## src/rtl/adder_pkg.sv

```systemverilog
// Shared constants for the operand pair adder: parameter defaults and the
// FSM state encoding.
package adder_pkg;

  localparam int WIDTH_DEF = 8;
  localparam int CNT_W_DEF = 16;

  // FSM state encoding
  localparam logic [1:0] WAIT_A = 2'd0;  // waiting for the first operand
  localparam logic [1:0] WAIT_B = 2'd1;  // a captured, waiting for the second
  localparam logic [1:0] HOLD   = 2'd2;  // result presented, waiting for consumer

endpackage

```

## src/rtl/adder_core.sv

```systemverilog
// Purely combinational WIDTH-bit adder with carry-out; no state.
module adder_core #(
  parameter int WIDTH = 8
) (
  input  logic [WIDTH-1:0] a,
  input  logic [WIDTH-1:0] b,
  output logic [WIDTH-1:0] sum,
  output logic             carry
);

  // Zero-extend both operands so the extra bit catches the carry-out
  assign {carry, sum} = {1'b0, a} + {1'b0, b};

endmodule

```

## src/rtl/operand_pair_adder.sv

```systemverilog
// Collects two operands from a single valid/ready stream (a then b),
// presents {carry, a+b} on a valid/ready output and counts delivered results.
//
// Handshake semantics (both ports): a beat transfers on a rising clk edge
// where valid and ready are both high; valid never depends on ready, and
// a presented result (out_sum/out_carry) stays stable until it transfers.
module operand_pair_adder
  import adder_pkg::*;
#(
  parameter int WIDTH = WIDTH_DEF,
  parameter int CNT_W = CNT_W_DEF
) (
  input  logic             clk,
  input  logic             rst_n,
  input  logic             clear,
  input  logic             in_valid,
  output logic             in_ready,
  input  logic [WIDTH-1:0] in_data,
  output logic             out_valid,
  input  logic             out_ready,
  output logic [WIDTH-1:0] out_sum,
  output logic             out_carry,
  output logic [CNT_W-1:0] pair_count,
  output logic [1:0]       dbg_state
);

  logic [1:0]       state;
  logic [1:0]       state_nxt;
  logic [WIDTH-1:0] a_q;
  logic [WIDTH-1:0] core_sum;
  logic             core_carry;
  logic             in_xfer;
  logic             out_xfer;

  assign in_xfer   = in_valid & in_ready;
  assign out_xfer  = out_valid & out_ready;
  assign dbg_state = state;

  adder_core #(
    .WIDTH (WIDTH)
  ) u_core (
    .a     (a_q),
    .b     (in_data),
    .sum   (core_sum),
    .carry (core_carry)
  );

  // Next-state logic; clear wins over any simultaneous handshake
  always_comb begin
    state_nxt = state;
    if (clear) begin
      state_nxt = WAIT_A;
    end else begin
      case (state)
        WAIT_A:  if (in_xfer)  state_nxt = WAIT_B;
        WAIT_B:  if (in_xfer)  state_nxt = HOLD;
        HOLD:    if (out_xfer) state_nxt = WAIT_A;
        default:               state_nxt = WAIT_A;
      endcase
    end
  end

  // State plus registered handshake outputs; both are low during reset, so
  // in_ready only rises on the first edge after rst_n is released
  always_ff @(posedge clk or negedge rst_n) begin
    if (!rst_n) begin
      state     <= WAIT_A;
      in_ready  <= 1'b0;
      out_valid <= 1'b0;
    end else begin
      state     <= state_nxt;
      in_ready  <= (state_nxt != HOLD);
      out_valid <= (state_nxt == HOLD);
    end
  end

  // Operand and result capture; out_sum/out_carry keep their value outside HOLD
  always_ff @(posedge clk or negedge rst_n) begin
    if (!rst_n) begin
      a_q       <= '0;
      out_sum   <= '0;
      out_carry <= 1'b0;
    end else if (!clear && in_xfer) begin
      if (state == WAIT_A) begin
        a_q <= in_data;
      end else if (state == WAIT_B) begin
        out_sum   <= core_sum;
        out_carry <= core_carry;
      end
    end
  end

  // Delivered-result counter; wraps naturally, frozen by clear
  always_ff @(posedge clk or negedge rst_n) begin
    if (!rst_n) begin
      pair_count <= '0;
    end else if (!clear && (state == HOLD) && out_xfer) begin
      pair_count <= pair_count + CNT_W'(1);
    end
  end

endmodule

```

## config.mk

```make
export PLATFORM = ihp-sg13g2
export DESIGN_NAME = operand_pair_adder
export DESIGN_NICKNAME = d
export VERILOG_FILES = /design/src/rtl/adder_pkg.sv /design/src/rtl/adder_core.sv /design/src/rtl/operand_pair_adder.sv
export SDC_FILE = /design/constraint.sdc
export NUM_CORES = 1
export LEC_CHECK = 0
export ABC_AREA = 1
export BUFFER_PORTS_ARGS = -buffer_cell sg13g2_buf_4
export CAP_MARGIN = 0
export CORE_ASPECT_RATIO = 1.1
export CORE_MARGIN = 20
export CORE_UTILIZATION = 47
export CTS_CLUSTER_DIAMETER = 60
export DETAILED_ROUTE_END_ITERATION = 6
export GPL_TIMING_DRIVEN = 0
export PLACE_DENSITY = 0.72
export RECOVER_POWER = 25
export SYNTH_ARGS = -nofsm -noshare
export SYNTH_HDL_FRONTEND = slang
export SYNTH_SLANG_ARGS = --single-unit
```

## constraint.sdc

```tcl
create_clock -name clk -period 1.7 [get_ports clk]
set_clock_uncertainty 0.05 [all_clocks]
set_input_delay 0.085 -clock clk [delete_from_list [all_inputs] [get_ports clk]]
set_output_delay 0.085 -clock clk [all_outputs]
set_load 0.01 [all_outputs]
```

==> results of run 1 <==
## power by group through the flow
stage / clock (W) / sequential [W] / combinational [W]
detailed placement: 0 / 0.00145 / 0.000446
global placement: 0 / 0.00144 / 0.000428
floorplan: 0 / 0.00145 / 0.000198
finish: 0.000393 / 0.00143 / 0.000424
global route: 0.000434 / 0.00145 / 0.000474
CTS: 0.000404 / 0.00144 / 0.000449
## per-stage QoR
step | worst slack, ns | area, µm² | cells | util
global placement | 0.199 | 3640 | 206 | 0.601
floorplan | 0.353 | 3050 | 165 | -
detailed placement | 0.180 | 3700 | 214 | 0.611
global route | 0.00924 | 3890 | 230 | 0.642
CTS | 0.169 | 3850 | 227 | 0.636
finish | 0.183 | 3890 | 230 | 0.642
## cell families after synthesis
group / count (synthesis) / share of synthesized area
DFF: 36 / 0.579
xor gates and xnor gates: 27 / 0.129
AOI/OAI and AO/OA: 13 / 0.0393
buffers and inverters: 19 / 0.0375
and+or+nand+nor: 63 / 0.174
muxes: 7 / 0.0417
## layer usage
| metal | share of wire | track usage | vias up |
|---|---|---|---|
| Metal5 | 0 | 0 | - |
| Metal4 | 0.0040 | 0 | 0 |
| Metal3 | 0.42 | 0.0819 | 6 |
| Metal2 | 0.58 | 0.139 | 568 |
| Metal1 | - | - | 683 |
## worst paths after layout
| kind | startpoint | to | slack (ns) | depth (start not counted) |
|---|---|---|---|---|
| max in group asynchronous | rst_n | out_valid | 0.89 | 4 |
| setup / recovery | dbg_state[0] | pair_count[9] | 0.18 | 9 |
| hold reg to reg | pair_count[15] | pair_count[15] | 0.23 | 1 |
| setup reg to reg | dbg_state[0] | pair_count[9] | 0.18 | 9 |
| min in group asynchronous | rst_n | out_sum[0] | 0.27 | 2 |
| hold / removal | in_data[3] | a_q[3] | 0.02 | 2 |
## cell type report
| type | count | area (µm²) | share of cell area |
|---|---|---|---|
| Clock buffer | 9 | 131 | 0.0336 |
| Clock inverter | 4 | 21.8 | 0.00560 |
| Inverter | 16 | 92.5 | 0.0238 |
| Buffer | 3 | 21.8 | 0.00560 |
| Timing Repair Buffer | 52 | 688 | 0.177 |
| Sequential cell | 36 | 1760 | 0.454 |
| Multi-Input combinational cell | 110 | 1170 | 0.301 |
## critical path: stages, from the launching register on
cell,delay [ns]
dfrbpq_1,0.22
inv_4,0.03
nand3b_1,0.12
nor2_2,0.19
nand2_2,0.11
nor4_2,0.20
nand4_1,0.22
nor2_2,0.12
nand2_2,0.06
xnor2_1,0.09
## sequential cells by signal (all words and copies together) (netlist names)
signal / cells
out_carry: 1
in_ready: 1
out_valid: 1
dbg_state: 1
out_sum: 8
a_q: 8
pair_count: 16
## Yosys cell counts, drive strengths merged, types with 2 or more instances
cell type	n	share of area
a21oi	9	0.027
buf	3	0.0071
dfrbpq	36	0.58
inv	16	0.030
mux2	7	0.042
nand2	31	0.076
nand3	9	0.027
nand4	2	0.0071
nor2	12	0.031
nor2b	5	0.015
nor4	2	0.011
o21ai	3	0.0089
xnor2	16	0.076
xor2	11	0.052
## repair_timing
| item | 4_1_cts | 5_1_grt |
|---|---|---|
| hold buffers | 0 | 3 |
| hold endpoints to repair | 0 | 3 |
| resized for setup | 0 | 0 |
==> impl_results.md, run 1 <==
* Outcome: completed
* WP data arrival at 1.57 ns
* Grt total ovfl at 0
* Final setup viols at 0
* Routed vias at 1257
* Fin. Hold Viols at 0
* Post-Syn Nets at 178
* Syn_area_per_cell at 18.5 µm²
* Worst-case clock buffer depth at 2
* Worst skew pair latency at 0.22 ns
* Count of cell types in the netlist at 21
* Crit end category: flip-flop
* Slew Limit Headroom at 0.904
* Antenna viol nets, final at 0
* Fmax at 0.659 GHz
* Die H at 124 µm
* Synth Register Bits at 36
* Fin crit share at 0.892
* Diode count at 0
* DRC marker count from the first detailed-route iteration at 50
* Tmin final at 1.52 ns
* Psw at 0.000456 W
* PD cells at 578 mW/mm²
* Vias in the first global route at 1363
* Slew Limit Fails at 0
* CTS tree: built
* Synthesized instance count at 165
* H-tree depth at 3
* Post-route DRC at 0
* Clock sink total at 36
* HPWL after DPL at 4.23 mm
* Worst Path Required at 1.76 ns
* DR vias/cell at 5.47
* RSZ-0062 raised after global routing: no
* Commonest non-fill, non-tap cell in the layout: buf_4
* Worst-Margin Slew at 0.240 ns
* First-pass GRT wire length at 8.50 mm
* NumNets Final at 241
* Ys flop type: dfrbpq_1
* Max-fanout violation count at 0
* Share of layout cells above drive strength 1 at 0.217
* Pint at 0.00179 W
* Critical path class: reg -> reg
* DR WL Metal4 at 22 µm
* Clk pwr share at 0.175
* DR WL Metal3 at 2.27 mm
* Mapped Area at 0.00305 mm²
* Sequential share of the synthesized area at 0.579
* Io pins at 42
* Worst-path fanout max at 8
* Starting density of the core at 0.503
* GRT Overall Usage at 0.0534
* VDD IR-drop max at 5.38 mV
* Max Cap Violations at 0
* Crit start category: flip-flop
* Switching share of total power at 0.203
* Combinational group share of total power at 0.189
* Metal2 WL at 3.14 mm
* Sequential share of power at 0.636
* TAP cells at 0
* Most frequent cells in the layout: 44 x buf_4, 36 x dfrbpq_1, 29 x nand2_1
* Design Power at 0.00225 W
* Hold WS at 0.0165 ns
* Static Leak at 157 nW
* PortBufs at 41
* Die Wd at 117 µm
* Router iterations before antenna repair at 4
* FILL cells at 323
* Placer congestion estimate at 0.506
* Synth warnings at 1
* Initial antenna violation count at 0
* Largest net degree at the start of global routing at 9
* Layout area overhead at 27.6%
* Setup Total Neg Slack at 0 ns
* Clock-pin slew on the worst setup and hold paths at 0.04 ns
* Post-Route WL at 5.43 mm
* Row Count at 21
* Worst Hold Class: in -> reg
* Post-CTS Setup Bufs at 0
* CTS buffer count at 9
* Root Driver: buf_4
* Die Area at 0.0145 mm²
* Core area at 0.00606 mm²
* Avg WL per Cell at 23.6 µm
No activity file was read; power rests on OpenSTA's default activity.
==> inputs of run 2 (changes only) <==
CORE_MARGIN = unset   (was 20)
HOLD_SLACK_MARGIN = 0.06   (was unset)
clock period = 1.4 ns   (was 1.7 ns; I/O delays follow)
==> run 2 against run 1 <==
Net effect: clock power increased by 22%; via count increased by 3.7%; first-iteration DRC count increased by 64%; critical path type unchanged; largest cell class unchanged.
==> impl_results.md, run 2 (synthesis gave the netlist of run 1 again) <==
* Outcome: completed
* DRC marker count from the first detailed-route iteration at 82 (+64%)
* Grt total ovfl at 0 (unchanged)
* Crit start category: flip-flop
* Commonest non-fill, non-tap cell in the layout: buf_4
* CTS tree: built
* Slew Limit Fails at 0 (unchanged)
* Post-Route WL at 5.49 mm (+1.1%)
* Clock sink total at 36 (unchanged)
* RSZ-0062 raised after global routing: yes
* Non-filler instance count after layout at 256 (+11%)
* Fmax at 0.753 GHz (+14%)
* Slew Limit Headroom at 0.906 (+0.00209)
* Router iterations before antenna repair at 4 (unchanged)
* HPWL after DPL at 3.89 mm (-8.0%)
* Core area at 0.00606 mm² (unchanged)
* Starting density of the core at 0.503 (unchanged)
* Most flops, register: pair_count
* Max Cap Violations at 0 (unchanged)
* NumNets Final at 267 (+11%)
* Worst-Margin Slew at 0.235 ns (-0.00523 ns)
* Diode count at 0 (unchanged)
* Post-route cell area at 0.00422 mm² (+8.6%)
* Static Leak at 142 nW (-9.8%)
* Worst Path Required at 1.45 ns (-0.31 ns)
* Number of flip-flops in the largest register at 16 (unchanged)
* Placer congestion estimate at 0.477 (-5.9%)
* PortBufs at 41 (unchanged)
* Die Area at 0.0133 mm² (-8.1%)
* Antenna viol nets, final at 0 (unchanged)
* Placed Cells at 214 (unchanged)
* Max-fanout violation count at 0 (unchanged)
* Row Count at 21 (unchanged)
* First-pass GRT wire length at 8.79 mm (+3.5%)
* Die Wd at 112 µm (-4.3%)
* Setup Total Neg Slack at 0 ns (unchanged)
* Worst-case clock buffer depth at 2 (unchanged)
* CTS buffer count at 9 (unchanged)
* WP data arrival at 1.38 ns (-0.19 ns)
* Largest net degree at the start of global routing at 9 (unchanged)
* H-tree depth at 3 (unchanged)
* Avg WL per Cell at 21.5 µm (-9.1%)
* Worst Hold Class: in -> reg
* Critical path class: reg -> reg
* Largest regs: pair_count x16, a_q x8, out_sum x8
* Vias in the first global route at 1386 (+1.7%)
* Initial antenna violation count at 0 (unchanged)
* Post-route DRC at 0 (unchanged)
* GRT Overall Usage at 0.0621 (+0.00870)
* DR vias/cell at 5.09 (-6.9%)
* Routed vias at 1303 (+3.7%)
* Tmin final at 1.33 ns (-0.188 ns)
* Clock-pin slew on the worst setup and hold paths at 0.04 ns (about the same)
* PD cells at 663 mW/mm² (+15%)
* Fin crit share at 0.949 (+0.0569)
* VDD IR-drop max at 8.42 mV (+57%)
* Most frequent cells in the layout: 45 x buf_4, 30 x buf_1, 27 x dfrbpq_1
* Final setup viols at 0 (unchanged)
* Worst skew pair latency at 0.22 ns (about the same)
* Post-place instance area at 0.00370 mm² (unchanged)
* Share of layout cells above drive strength 1 at 0.281 (+0.0639)
* TAP cells at 0 (unchanged)
* Crit end category: flip-flop
* Io pins at 42 (unchanged)
* Worst-path fanout max at 4 (-4)
* Fin. Hold Viols at 0 (unchanged)
* Die H at 119 µm (-4.0%)
* Layout area overhead at 38.5%
* Root Driver: buf_4
run 2: worst paths after layout:
kind | from | to | slack [ns] | cells past startpoint
max | pair_count[4] | pair_count[15] | 0.07 | 10
min | in_data[0] | out_sum[0] | 0.12 | 5
max reg2reg | pair_count[4] | pair_count[15] | 0.07 | 10
min reg2reg | pair_count[15] | pair_count[15] | 0.24 | 1
max in group asynchronous | rst_n | pair_count[4] | 0.61 | 4
min in group asynchronous | rst_n | dbg_state[0] | 0.25 | 2
run 2: power by group:
part	switching, W	total, W	internal [W]
clock network	0.000235	0.000479	0.000244
registers	0.0000867	0.00174	0.00166
logic	0.000253	0.000579	0.000325
run 2: final cells by class:
class | count | area [µm²]
clock inverter | 4 | 21.8
multi-input combinational | 110 | 1220
timing repair buffer | 78 | 956
fill | 302 | 1840
inverter | 16 | 94.3
clock buffer | 9 | 131
buffer | 3 | 21.8
sequential | 36 | 1780
run 2: metrics by stage:
stage | util | setup WS [ns] | total power [W] | hold slack, ns
5_1_grt | 0.697 | -0.0306 | 0.00294 | 0.107
3_3_place_gp | 0.601 | -0.0980 | 0.00227 | 0.220
6_report | 0.697 | 0.0712 | 0.00280 | 0.118
2_1_floorplan | - | 0.0530 | 0.00201 | 0.117
3_5_place_dp | 0.611 | -0.118 | 0.00229 | 0.225
4_1_cts | 0.670 | 0.00247 | 0.00279 | 0.0649
run 2: routing by layer:
layer   track usage  routed length (µm)
Metal2        0.172                3240
Metal3       0.0874                2230
Metal4            0                  27
Metal5            0                   0
run 2: repair_timing:
action / CTS / global route
setup buffers: 4 / 14
cloned: 0 / 0
hold endpoints to repair: 12 / 1
pin swaps: 3 / 10
endpoints found under the setup margin: 5 / 12
hold buffers: 10 / 1
gates resized for setup: 3 / 18
run 2: worst max-delay path, cell delays in order (launching register included):
cell	delay, ns
dfrbpq_2	0.20
inv_1	0.06
nor4_2	0.17
nand4_1	0.12
nor2b_1	0.10
nand3_1	0.11
nor2b_1	0.10
nand2_1	0.08
nor2b_2	0.08
nand2_2	0.05
xnor2_1	0.09
